$ cat src/rtl/serial_link_sequencer.sv
`default_nettype none
// ============================================================================
// Module  : serial_link_sequencer
// Brief   : Half-duplex serial transaction sequencer that sends a frame, turns
//           the pad around, and optionally captures a response frame.
// Rev     : 1.0
// ============================================================================
module serial_link_sequencer #(
    parameter int WIDTH   = 64,
    parameter int TIMEOUT = 64
) (
    input  logic             clk,
    input  logic             rst_n,
    input  logic             start,
    input  logic             abort,
    input  logic [WIDTH-1:0] tx_data,
    input  logic [7:0]       tx_size,
    input  logic [7:0]       rx_size,
    output logic [WIDTH-1:0] pts_parallel,
    output logic             pts_load,
    output logic             pad_oe,
    output logic             stp_enable,
    output logic [7:0]       stp_framesize,
    input  logic             stp_complete,
    input  logic [WIDTH-1:0] stp_parallel,
    input  logic             line_in,
    output logic             busy,
    output logic             done,
    output logic             timeout_err,
    output logic [WIDTH-1:0] rx_data
);

    localparam int               TW         = (TIMEOUT > 1) ? $clog2(TIMEOUT) : 1;
    localparam logic [7:0]       c_width    = 8'(WIDTH);
    localparam logic [TW-1:0]    c_tmo_last = TW'(TIMEOUT - 1);

    typedef enum logic [2:0] {
        IDLE       = 3'd0,
        LOAD       = 3'd1,
        SEND       = 3'd2,
        TURN       = 3'd3,
        WAIT_START = 3'd4,
        RECV       = 3'd5,
        DONE       = 3'd6
    } state_t;

    state_t            r_state;
    state_t            w_next;
    logic              w_tmo_hit;
    logic [7:0]        w_tx_len;
    logic [7:0]        w_rx_len;
    logic [7:0]        r_tx_len;
    logic [7:0]        r_rx_len;
    logic [7:0]        r_bit_cnt;
    logic [TW-1:0]     r_timer;
    logic              r_tmo_flag;
    logic [WIDTH-1:0]  r_pts_parallel;
    logic [WIDTH-1:0]  r_rx_data;

    // Out-of-range sizes fall back to a full frame; rx_size 0 keeps meaning "no response".
    assign w_tx_len = (tx_size == 8'd0 || int'(tx_size) > WIDTH) ? c_width : tx_size;
    assign w_rx_len = (int'(rx_size) > WIDTH) ? c_width : rx_size;

    always_ff @(posedge clk or negedge rst_n) begin
        if (!rst_n) begin
            r_state <= IDLE;
        end else begin
            r_state <= w_next;
        end
    end

    always_comb begin
        w_next      = r_state;
        w_tmo_hit   = 1'b0;
        pts_load    = 1'b0;
        pad_oe      = 1'b0;
        stp_enable  = 1'b0;
        busy        = (r_state != IDLE);
        done        = 1'b0;
        timeout_err = 1'b0;
        case (r_state)
            IDLE: begin
                if (start && !abort) w_next = LOAD;
            end
            LOAD: begin
                pad_oe = 1'b1;
                w_next = SEND;
            end
            SEND: begin
                pts_load = 1'b1;
                pad_oe   = 1'b1;
                if (r_bit_cnt == r_tx_len - 8'd1) w_next = TURN;
            end
            TURN: begin
                if (r_bit_cnt == 8'd1) w_next = (r_rx_len != 8'd0) ? WAIT_START : DONE;
            end
            WAIT_START: begin
                if (!line_in) begin
                    w_next = RECV;
                end else if (r_timer == c_tmo_last) begin
                    w_next    = DONE;
                    w_tmo_hit = 1'b1;
                end
            end
            RECV: begin
                stp_enable = 1'b1;
                if (stp_complete) w_next = DONE;
            end
            DONE: begin
                done        = 1'b1;
                timeout_err = r_tmo_flag;
                w_next      = IDLE;
            end
            default: w_next = IDLE;
        endcase
        // Abort overrides every other exit condition evaluated above.
        if (abort && r_state != IDLE) begin
            w_next    = IDLE;
            w_tmo_hit = 1'b0;
        end
    end

    always_ff @(posedge clk or negedge rst_n) begin
        if (!rst_n) begin
            r_tx_len       <= 8'd0;
            r_rx_len       <= 8'd0;
            r_bit_cnt      <= 8'd0;
            r_timer        <= '0;
            r_tmo_flag     <= 1'b0;
            r_pts_parallel <= '0;
            r_rx_data      <= '0;
        end else begin
            if (r_state == IDLE && start && !abort) begin
                r_pts_parallel <= tx_data;
                r_tx_len       <= w_tx_len;
                r_rx_len       <= w_rx_len;
            end
            // Counters restart on every state change so each phase counts from zero.
            if (w_next != r_state) begin
                r_bit_cnt <= 8'd0;
                r_timer   <= '0;
            end else if (r_state == SEND || r_state == TURN) begin
                r_bit_cnt <= r_bit_cnt + 8'd1;
            end else if (r_state == WAIT_START) begin
                r_timer <= r_timer + 1'b1;
            end
            if (r_state == RECV && stp_complete && !abort) begin
                r_rx_data <= stp_parallel;
            end
            if (w_next == DONE) begin
                r_tmo_flag <= w_tmo_hit;
            end
        end
    end

    assign pts_parallel  = r_pts_parallel;
    assign stp_framesize = r_rx_len;
    assign rx_data       = r_rx_data;

endmodule
`default_nettype wire

$ cat config.mk
export PLATFORM = ihp-sg13g2
export DESIGN_NAME = serial_link_sequencer
export DESIGN_NICKNAME = d
export VERILOG_FILES = /design/src/rtl/serial_link_sequencer.sv
export SDC_FILE = /design/constraint.sdc
export NUM_CORES = 1
export LEC_CHECK = 0
export BUFFER_PORTS_ARGS = -buffer_cell sg13g2_buf_4
export CORE_MARGIN = 24
export CORE_UTILIZATION = 45
export DETAILED_ROUTE_END_ITERATION = 12
export GPL_TIMING_DRIVEN = 0
export PLACE_DENSITY = 0.91
export SLEW_MARGIN = 20
export SYNTH_ARGS = -nofsm -noshare
export SYNTH_HDL_FRONTEND = slang
export SYNTH_SLANG_ARGS = --single-unit
$ cat constraint.sdc
create_clock -name clk -period 1.4 [get_ports clk]
set_input_delay 0 -clock clk [delete_from_list [all_inputs] [get_ports clk]]
set_output_delay 0 -clock clk [all_outputs]
set_load 0.01 [all_outputs]
# Word-level counts from Yosys, hierarchy flattened
# Index checks and enable logic that the tools add are counted.
# word_totals
regBits	162
in_bits	150
out_inout_bits	142
# classes
add_sub_neg	3
n_lt_le_gt_ge	2
n_eq_ne	12
mux	25
n_reduce_logical	17
# op_table
cell	count
8-bit 2-to-1 mux	4
3-bit 2-to-1 mux	7
6-bit 2-to-1 mux	3
3-bit one-hot mux with 6 select lines	1
8-bit by 7-bit greater-than comparator with 1-bit output (second input constant)	2
3-bit equality test (second input constant)	4
1-bit 2-to-1 mux	9
8-bit by 1-bit adder with 8-bit output (second input constant)	1
8-bit by 1-bit equality test with 1-bit output (second input constant)	1
8-bit equality test	1
8-bit logical NOT	1
8-bit nonzero test	1
8-bit by 1-bit subtractor with 8-bit output (second input constant)	1
6-bit by 1-bit adder with 6-bit output (second input constant)	1
3-bit by 2-bit equality test with 1-bit output (second input constant)	2
6-bit equality test (second input constant)	1
1-bit logical AND	6
2-bit nonzero test	2
3-bit by 1-bit equality test with 1-bit output (second input constant)	1
3-bit logical NOT	1
3-bit != test	1
3-bit nonzero test	1
1-bit logical OR	2
2-bit 2-to-1 mux	1
4 further kinds	4

# Longest topological paths before layout
# Gate-level depths: netlist of the first run.
# depth
word_depth	8
depth_mapped	10
ltp_nobuf	7

# Least setup slack after synthesis of the first run
# OpenSTA, ideal clock, no wires.
# synth_timing
path_kind	register to register
startpoint	reg r_tx_len[0]
endpoint	reg r_bit_cnt[2]
setup_time_ns	0.126
t_arrival_ns	1.280
t_required_ns	1.274
path_slack_ns	-0.006
stages_incl_launch_ff	10
synth_period_minus_slack_ns	1.406
path_cell_list	dfrbpq_1 > buf_8 > or4_1 > xnor2_1 > nand4_1 > nor4_2 > o21ai_1 > xnor2_1 > buf_8 > nor3_2
# synth_via
elab_chain_len	7
elab_cells_between_ends	8
classes_between	1 x add/sub; 2 x eq/ne; 4 x mux; 1 x reduce/logical
# synth_rtl
item	line_no	source
start: declaration	52	logic [7:0] r_tx_len;
start signal: assignment	135	r_tx_len <= w_tx_len;
8-bit by 1-bit subtractor with 8-bit output *	92	if (r_bit_cnt == r_tx_len - 8'd1) w_next = TURN;
8-bit equality test *	92	
3-bit 2-to-1 mux *	92	
3-bit one-hot mux with 6 select lines *	81	case (r_state)
3-bit 2-to-1 mux *	117	if (abort && r_state != IDLE) begin
3-bit != test *	139	if (w_next != r_state) begin
8-bit 2-to-1 mux or 2-bit nonzero test (tied branches)	--	
end signal: assignment	143	r_bit_cnt <= r_bit_cnt + 8'd1;
end: declaration	54	logic [7:0] r_bit_cnt;
# Mark *: on every way between the ends. The rest lies on a longest branch, timed or not.
# A chain may end at the register's enable or synchronous reset.

# Worst setup path after layout of the first run
# layout_timing
startpoint	reg r_tx_len[1]
endpoint	reg r_bit_cnt[3]
# Same word-level chain as after synthesis.

==> results of run 1 <==
cell usage after synthesis (2+ instances only):
cell type / number
dfrbpq_1: 160
mux2_1: 132
nand2_1: 25
buf_1: 18
xnor2_1: 17
nor2_1: 15
inv_1: 14
o21ai_1: 14
nor3_1: 10
nor3_2: 10
a22oi_1: 7
xor2_1: 7
nand3_1: 6
a21oi_1: 4
and2_1: 4
buf_8: 4
nand2b_1: 4
nor2b_1: 4
and4_1: 3
buf_4: 3
nor4_1: 3
or4_1: 3
and3_1: 2
buf_2: 2
nand4_1: 2
nor4_2: 2
or2_1: 2
cells by family after synthesis:
group           count (synthesis)  synth area share [%]
xor+xnor                       24                  2.85
other cells                     1                0.0595
mux                           132                  19.6
compound gates                 27                  2.18
simple gates                   99                  8.10
flops                         160                  64.2
buf+inv                        41                  2.97
worst max-delay path: stages (launching register included):
cell and delay, ns:
dfrbpq_2 0.20, buf_8 0.08, or3_1 0.17, mux2_1 0.12, mux2_1 0.14, nor4_2 0.21, o21ai_1 0.15, xnor2_1 0.16
buf_8 0.12, buf_16 0.08, nor3_2 0.08
metal layers:
| layer | wire length [um] | up-vias | GRT usage, % |
|---|---|---|---|
| Metal2 | 25100 | 3246 | 35.2 |
| Metal1 | - | 2967 | - |
| Metal5 | 3 | - | 0 |
| Metal3 | 16200 | 255 | 16.7 |
| Metal4 | 2230 | 2 | 0.807 |
stage by stage:
| stage | util [%] | std cells | total power [mW] | setup TNS (ns) |
|---|---|---|---|---|
| detailed placement | 64.1 | 820 | 11.9 | -29.39 |
| floorplan | - | 484 | 9.74 | -0.0619 |
| global placement | 62.8 | 774 | 11.8 | -3.79 |
| CTS | 80.9 | 1049 | 17.6 | -2.21 |
| finish | 81.7 | 1052 | 18.0 | -3.25 |
| global route | 81.7 | 1052 | 18.5 | -4.79 |
cell type report:
cell class,count,area share (%)
Multi-Input combinational cell,282,19.0
Buffer,24,1.27
Sequential cell,160,36.8
Tie cell,1,0.0340
Timing Repair Buffer,522,35.5
Clock buffer,49,7.04
Inverter,14,0.357
sequential cells by signal, summed over array words and instances, names as in the netlist:
| name | cells |
|---|---|
| r_bit_cnt | 8 |
| r_timer | 6 |
| stp_framesize | 7 |
| r_state | 3 |
| r_tmo_flag | 1 |
| r_tx_len | 7 |
| pts_parallel | 64 |
| rx_data | 64 |
path summary, 6_finish.rpt:
check	start	endpoint	slack, ns	cells after the start
worst max-delay path	r_tx_len[1]	r_bit_cnt[3]	-0.26	10
worst min-delay path	rst_n	rx_data[6]	0.03	2
worst max register to register	r_tx_len[1]	r_bit_cnt[3]	-0.26	10
worst min register to register	stp_framesize[3]	stp_framesize[3]	0.31	2
max in group asynchronous	rst_n	r_bit_cnt[4]	0.79	4
min in group clk	start	pts_parallel[1]	0.14	5
power by group through the flow:
stage	Sequential, mW	Combinational (mW)	Clock (mW)
6_report	8.32	4.65	5.04
5_1_grt	8.40	4.88	5.24
4_1_cts	8.24	4.38	4.95
3_5_place_dp	8.24	3.69	0
2_1_floorplan	8.35	1.39	0
3_3_place_gp	8.20	3.57	0
timing repair:
action,CTS,global route
gates cloned,0,0
setup endpoints to repair,106,124
setup buffers,30,5
pin swaps,21,18
hold endpoints to repair,146,0
gates resized for setup,48,40
hold buffers,154,0
==> flow_metrics.py, run 1 <==
metrics = {
    "layout": {
        "final_nets": 1204,
        "layout_common_cells": "buf_4 (302), dlygate4sd3_1 (154), dfrbpq_1 (151), mux2_1 (132), buf_1 (59)",
        "area_growth_syn_to_layout_pct": 75.0,
        "fillers": 754,
        "drive_gt1_share_pct": 39.7,
        "final_common_cell": "buf_4",
        "register_area_sq_um": 7850,
        "antennaDiodeCount": 0,
        "design_area_sq_um": 21400,
        "multi_input_area_sq_um": 4070,
    },
    "floorplanning": {
        "pin_count": 292,
        "core_area_sq_um": 26100,
        "die_w_um": 213,
        "start_util_pct": 46.7,
        "die_area_sq_um": 45200,
        "rows": 42,
        "num_tap_cells": 0,
        "die_y_um": 213,
    },
    "synthesis": {
        "yosysWarnings": 1,
        "ys.flop_type": "dfrbpq_1",
        "synth_cell_types": 34,
        "syn-cell-area_sq_um": 12200,
        "postSynthNetCount": 634,
        "synth_area_per_cell_sq_um": 25.2,
        "yosysTopAreaCellShare_pct": 64.2,
        "netlist_instances": 484,
        "seq_area_frac_synth_pct": 64.2,
        "synth_area_leaders": "dfrbpq_1 (64%), mux2_1 (20%), xnor2_1 (2.0%), nand2_1 (1.5%), nor3_2 (1.3%)",
        "ys_ff_latch": 160,
        "yosysTopAreaCell": "dfrbpq_1",
    },
    "power": {
        "pwr-share-clk_pct": 28.0,
        "p_seq_share_pct": 46.2,
        "power_switching_mw": 4.11,
        "p_leak_nw": 587,
        "p_per_area_nw_per_um2": 843,
        "intPower_mw": 13.9,
        "comb_power_share_pct": 25.8,
        "switching_share_pct": 22.8,
        "vdd.ir_drop.worst_mv": 7.79,
    },
    "global_route": {
        "gr-total-overflow": 0,
        "grt_usage_pct": 12.6,
        "grt_max_degree": 17,
        "first_global_vias": 6726,
        "antenna_found_initial": 0,
        "grt_pass1_wl_um": 61600,
    },
    "detailed_routing": {
        "drc": 0,
        "totalWireLength_um": 43500,
        "drtIter0Drc": 454,
        "wl_per_cell_um": 41.3,
        "viasPerCell": 6.15,
        "ant_nets": 0,
        "firstDrtPassIters": 5,
        "via_count": 6470,
    },
    "worst_setup_path": {
        "setup.worst_path.end_class": "flip-flop",
        "cp.arrival_ns": 1.90,
        "crit_path_start_kind": "flip-flop",
        "crit_type": "flip-flop to flip-flop",
        "crit_fanout": 8,
        "worstPathRequired_ns": 1.64,
    },
    "timing": {
        "fin_crit_sh_pct": 119,
        "fin_worst_skew_ns": 0.00812,
        "finalHoldViolCount": 0,
        "setup_viol": 15,
        "fmax_mhz": 601,
        "finalCriticalPeriod_ns": 1.66,
        "timing.final.max_slew_violations": 0,
        "fanout_violations": 1,
        "slew_headroom_pct": 87.2,
        "setup_ws_ns": -0.265,
        "worst_slew_pin_slew_ns": 0.320,
        "worst_hold_slack_ns": 0.0268,
        "grt_setup_unrepaired": "true",
    },
    "job": {
        "maxCapViolations": 0,
    },
    "clock_network": {
        "htree_levels": 5,
        "cts_root_buf": "buf_8",
        "clkTransAtPathRegs_ns": 0.03,
        "tritoncts": "done",
        "cts_buffer_depth": 3,
        "numCtsBuffers": 49,
        "insertion_delay_ns": 0.37,
        "cts_sinks": 160,
    },
    "placement": {
        "io_buffer_count": 290,
        "dpl_worst_slack_ns": -0.458,
        "placed_area_sq_um": 16800,
        "gp_congestion": 0.609,
        "hpwl_um": 26200,
    },
    "worst_hold_path": {
        "worst_hold_path_type": "input port to asynchronous set/reset pin",
    },
    "status": {
        "violations": "max-fanout violations, negative setup slack",
        "status": "finished with violations",
    },
}
Power figures use the tool's default switching activity.
==> inputs of run 2 (changes only) <==
PLACE_DENSITY = 0.86   (was 0.91)
==> flow_metrics.py, run 2 (synthesis gave the netlist of run 1 again) <==
metrics = {
    "status": {
        "status": "finished with violations",
        "violations": "max-fanout violations, negative setup slack",
    },
    "placement": {
        "dpl_worst_slack_ns": -0.499,
        "gp_congestion": 0.633,
        "io_buffer_count": 290,
        "hpwl_um": 27100,
    },
    "layout": {
        "drive_gt1_share_pct": 39.2,
        "final_nets": 1189,
        "multi_input_area_sq_um": 4050,
        "register_area_sq_um": 7850,
        "final_common_cell": "buf_4",
        "area_growth_syn_to_layout_pct": 73.0,
        "final_core_utilization_pct": 80.8,
        "antennaDiodeCount": 0,
        "fillers": 752,
        "layout_common_cells": "buf_4 (306), dlygate4sd3_1 (152), dfrbpq_1 (152), mux2_1 (132), buf_1 (51)",
    },
    "job": {
        "maxCapViolations": 0,
    },
    "floorplanning": {
        "die_w_um": 213,
        "num_tap_cells": 0,
        "core_area_sq_um": 26100,
        "die_y_um": 213,
        "rows": 42,
        "start_util_pct": 46.7,
        "die_area_sq_um": 45200,
        "pin_count": 292,
    },
    "detailed_routing": {
        "totalWireLength_um": 42700,
        "drc": 0,
        "ant_nets": 0,
        "firstDrtPassIters": 4,
        "wl_per_cell_um": 41.2,
        "viasPerCell": 6.17,
        "drtIter0Drc": 459,
        "via_count": 6396,
    },
    "timing": {
        "fanout_violations": 1,
        "slew_headroom_pct": 89.1,
        "setup_viol": 14,
        "worst_slew_pin_slew_ns": 0.272,
        "grt_setup_unrepaired": "true",
        "setup_ws_ns": -0.268,
        "fin_worst_skew_ns": 0.00795,
        "finalHoldViolCount": 0,
        "fmax_mhz": 600,
        "timing.final.max_slew_violations": 0,
        "fin_crit_sh_pct": 119,
        "finalCriticalPeriod_ns": 1.67,
    },
    "worst_setup_path": {
        "worstPathRequired_ns": 1.63,
        "crit_path_start_kind": "flip-flop",
        "cp.arrival_ns": 1.90,
        "path_buf_inv": 3,
        "slowest_delay_ns": 0.22,
        "crit_family": "simple AND/OR/NAND/NOR gates",
        "crit_path_top_delay_cell": "nor4_2",
        "setup.worst_path.end_class": "flip-flop",
        "crit_type": "flip-flop to flip-flop",
        "crit_path_cell_trace": "buf_1, nor3_1, and4_1, nor3_2, nor4_2, o21ai_1, xnor2_1, buf_8, buf_16, nor3_2",
        "path_common_cell": "nor3_2",
        "crit_fanout": 8,
    },
    "power": {
        "p_per_area_nw_per_um2": 844,
        "p_leak_nw": 600,
        "p_total_mw": 17.8,
        "vdd.ir_drop.worst_mv": 6.93,
    },
    "worst_hold_path": {
        "worst_hold_path_type": "input port to flip-flop",
    },
    "clock_network": {
        "cts_buffer_depth": 3,
        "numCtsBuffers": 49,
        "cts_sinks": 160,
        "tritoncts": "done",
        "insertion_delay_ns": 0.37,
        "clkTransAtPathRegs_ns": 0.03,
        "htree_levels": 5,
        "cts_root_buf": "buf_8",
    },
    "global_route": {
        "grt_pass1_wl_um": 60100,
        "grt_max_degree": 17,
        "grt_usage_pct": 12.3,
        "first_global_vias": 6619,
        "gr-total-overflow": 0,
        "antenna_found_initial": 0,
    },
}
[run 2: cell types whose count changed in the layout (fill, tap and decap cells not counted), moves of 3 or more]
cell and delta:
buf_1 -8, buf_8 -5, buf_4 +4, buf_2 -3
nor2_1 +3, nor2_2 -3
[run 2: path summary, 6_finish.rpt]
path / slack, ns / end / depth (start not counted) / startpoint
setup / recovery: -0.27 / r_bit_cnt[0] / 10 / r_tx_len[0]
hold / removal: 0.11 / rx_data[44] / 5 / stp_complete
setup reg to reg: -0.27 / r_bit_cnt[0] / 10 / r_tx_len[0]
hold reg to reg: 0.31 / stp_framesize[3] / 2 / stp_framesize[3]
max in group asynchronous: 0.46 / rx_data[18] / 6 / rst_n
min in group asynchronous: 0.18 / rx_data[5] / 3 / rst_n
[run 2: per-layer routing]
metal	wire length, um	up-vias	GRT usage, %
Metal1	-	2935	-
Metal2	24300	3167	33.9
Metal3	15900	294	16.2
Metal4	2530	0	1.14
Metal5	0	-	0
[run 2: tightest hold or removal path, stage by stage]
cell     delay, ns
buf_4         0.06
nand3_1       0.04
buf_2         0.08
buf_1         0.11
mux2_1        0.12
[run 2: where the power goes]
part / switching, mW / internal [mW]
registers: 0.585 / 7.76
clock network: 1.67 / 3.39
logic: 1.84 / 2.58
[run 2: stage by stage]
step	TNS (ns)	hold slack (ns)	area, sq um	std cells
global route	-4.52	0.117	21100	1037
global placement	-3.81	0.163	16400	774
finish	-3.09	0.110	21100	1037
CTS	-2.58	0.00120	20900	1033
detailed placement	-29.27	0.169	16800	821
floorplan	-0.0619	0.0614	12200	484
[run 2: area by class of cell]
type	instances	area share, %
clock buffers	49	7.12
multi-input cells	282	19.2
inverters	14	0.361
flip-flops and latches	160	37.2
plain buffers	24	1.15
tie cells	1	0.0344
repair buffers	507	35.0
[run 2: timing repair]
action                     in CTS  in global routing
pin swaps                      19                 11
hold buffers                  152                  0
resized for setup              36                 31
setup endpoints to repair     107                123
hold endpoints to repair      146                  0
setup buffers                  15                  5
==> inputs of run 3 (changes only) <==
CORE_UTILIZATION = 46   (was 45)
CTS_BUF_LIST = sg13g2_buf_4   (was default)
PLACE_DENSITY = 0.87   (was 0.86)
==> flow_metrics.py, run 3 (synthesis gave the netlist of run 1 again) <==
metrics = {
    "status": {
        "status": "finished with violations",
        "violations": "max-fanout violations, negative setup slack",
    },
    "layout": {
        "area_growth_syn_to_layout_pct": 67.2,
        "multi_input_area_sq_um": 4050,
        "register_area_sq_um": 7850,
        "final_common_cell": "buf_4",
        "final_nets": 1194,
        "drive_gt1_share_pct": 39.0,
        "antennaDiodeCount": 0,
        "final_core_utilization_pct": 79.0,
        "layout_common_cells": "buf_4 (355), dfrbpq_1 (155), dlygate4sd3_1 (154), mux2_1 (132), buf_1 (55)",
        "layout.cells.non_filler": 1042,
        "fillers": 808,
    },
    "detailed_routing": {
        "wl_metal3_um": 14900,
        "via_count": 6348,
        "drtIter0Drc": 416,
        "metal4_length_um": 1910,
        "wl_per_cell_um": 38.9,
        "firstDrtPassIters": 5,
        "viasPerCell": 6.09,
        "metal2_length_um": 23700,
        "totalWireLength_um": 40600,
        "ant_nets": 0,
        "drc": 0,
    },
    "worst_setup_path": {
        "cp.arrival_ns": 1.95,
        "crit_fanout": 5,
        "worstPathRequired_ns": 1.68,
        "crit_family": "simple AND/OR/NAND/NOR gates",
        "setup.worst_path.end_class": "flip-flop",
        "path_common_cell": "buf_1",
        "crit_path_cell_trace": "nor4_2, and4_2, buf_1, nor2_1, or2_1, o21ai_1, xnor2_1, buf_2, buf_1, nor3_2",
        "crit_path_top_delay_cell": "dfrbpq_1",
        "rrSetupSlack_ns": -0.27,
        "path_buf_inv": 3,
        "slowest_delay_ns": 0.23,
        "crit_type": "flip-flop to flip-flop",
        "crit_path_start_kind": "flip-flop",
    },
    "clock_network": {
        "numCtsBuffers": 49,
        "cts_sinks": 160,
        "cts_root_buf": "buf_4",
        "tritoncts": "done",
        "insertion_delay_ns": 0.41,
        "cts_buffer_depth": 3,
        "htree_levels": 5,
        "clkTransAtPathRegs_ns": 0.04,
    },
    "timing": {
        "fin_worst_skew_ns": 0.0118,
        "fin_setup_tns_ns": -5.00,
        "setup_ws_ns": -0.270,
        "slew_headroom_pct": 86.2,
        "fmax_mhz": 599,
        "fanout_violations": 1,
        "timing.final.max_slew_violations": 0,
        "setup_viol": 40,
        "finalCriticalPeriod_ns": 1.67,
        "worst_slew_pin_slew_ns": 0.345,
        "finalHoldViolCount": 0,
        "grt_setup_unrepaired": "true",
        "worst_hold_slack_ns": 0.101,
        "fin_crit_sh_pct": 119,
    },
    "floorplanning": {
        "die_area_sq_um": 44500,
        "die_w_um": 211,
        "core_area_sq_um": 25800,
        "num_tap_cells": 0,
        "start_util_pct": 47.3,
        "die_y_um": 211,
        "pin_count": 292,
        "rows": 42,
    },
    "power": {
        "vdd.ir_drop.worst_mv": 14.7,
        "p_per_area_nw_per_um2": 745,
        "p_leak_nw": 593,
        "p_total_mw": 15.2,
    },
    "global_route": {
        "grt_max_degree": 17,
        "grt_usage_pct": 11.8,
        "gr-total-overflow": 0,
        "antenna_found_initial": 0,
        "grt_pass1_wl_um": 57400,
        "first_global_vias": 6593,
    },
    "worst_hold_path": {
        "worst_hold_path_type": "input port to asynchronous set/reset pin",
    },
    "job": {
        "maxCapViolations": 0,
    },
    "placement": {
        "gp_congestion": 0.617,
        "io_buffer_count": 290,
        "hpwl_um": 26600,
        "dp_cells": 822,
    },
}
run 3: cell count changes in the layout (fill, tap and decap cells not counted), sizes merged:
| cell | before | now |
|---|---|---|
| buf | 428 | 431 |
| dlygate4sd3 | 152 | 154 |
run 3: per-layer routing:
layer / GRT usage [%] / share of wire (%) / vias up
Metal1: - / - / 2938
Metal2: 32.7 / 58 / 3186
Metal3: 15.7 / 37 / 224
Metal4: 0.734 / 4.7 / 0
Metal5: 0 / 0 / -
run 3: layout make-up:
| type | count | share of cell area, % |
|---|---|---|
| plain buffers | 24 | 1.17 |
| clock buffers | 49 | 3.49 |
| multi-input cells | 282 | 19.9 |
| tie cells | 1 | 0.0356 |
| inverters | 14 | 0.400 |
| repair buffers | 512 | 36.6 |
| flip-flops and latches | 160 | 38.5 |
run 3: through the flow:
step | worst slack, ns | area, sq um
6_report | -0.270 | 20400
5_1_grt | -0.378 | 20400
4_1_cts | -0.290 | 20200
3_5_place_dp | -0.474 | 16800
3_3_place_gp | -0.163 | 16400
2_1_floorplan | -0.00645 | 12200
run 3: worst register-to-register path, stage delays in order (launching register included):
cell,delay (ns)
dfrbpq_1,0.23
nor4_2,0.18
and4_2,0.22
buf_1,0.11
nor2_1,0.04
or2_1,0.14
o21ai_1,0.17
xnor2_1,0.20
buf_2,0.15
buf_1,0.08
nor3_2,0.03
run 3: repair_timing:
item,CTS,global route
gates resized for setup,22,46
setup endpoints to repair,110,125
setup buffers,23,12
endpoints found under the hold margin,146,0
hold buffers,154,0
pin swaps,20,21
run 3: worst paths after layout:
| kind | cells after the start | to | start |
|---|---|---|---|
| min in group clk | 5 | rx_data[45] | stp_complete |
| max in group asynchronous | 5 | pts_parallel[3] | rst_n |
| worst min-delay path | 3 | r_state[2] | rst_n |
| worst min register to register | 1 | r_tmo_flag | r_tmo_flag |
| worst max-delay path | 10 | r_bit_cnt[7] | r_bit_cnt[1] |
| worst max register to register | 10 | r_bit_cnt[7] | r_bit_cnt[1] |
run 3: power by group:
part	internal, mW	switching, mW	total (mW)
Clock	1.28	1.20	2.47
Combinational	2.64	1.79	4.43
Sequential	7.74	0.561	8.30
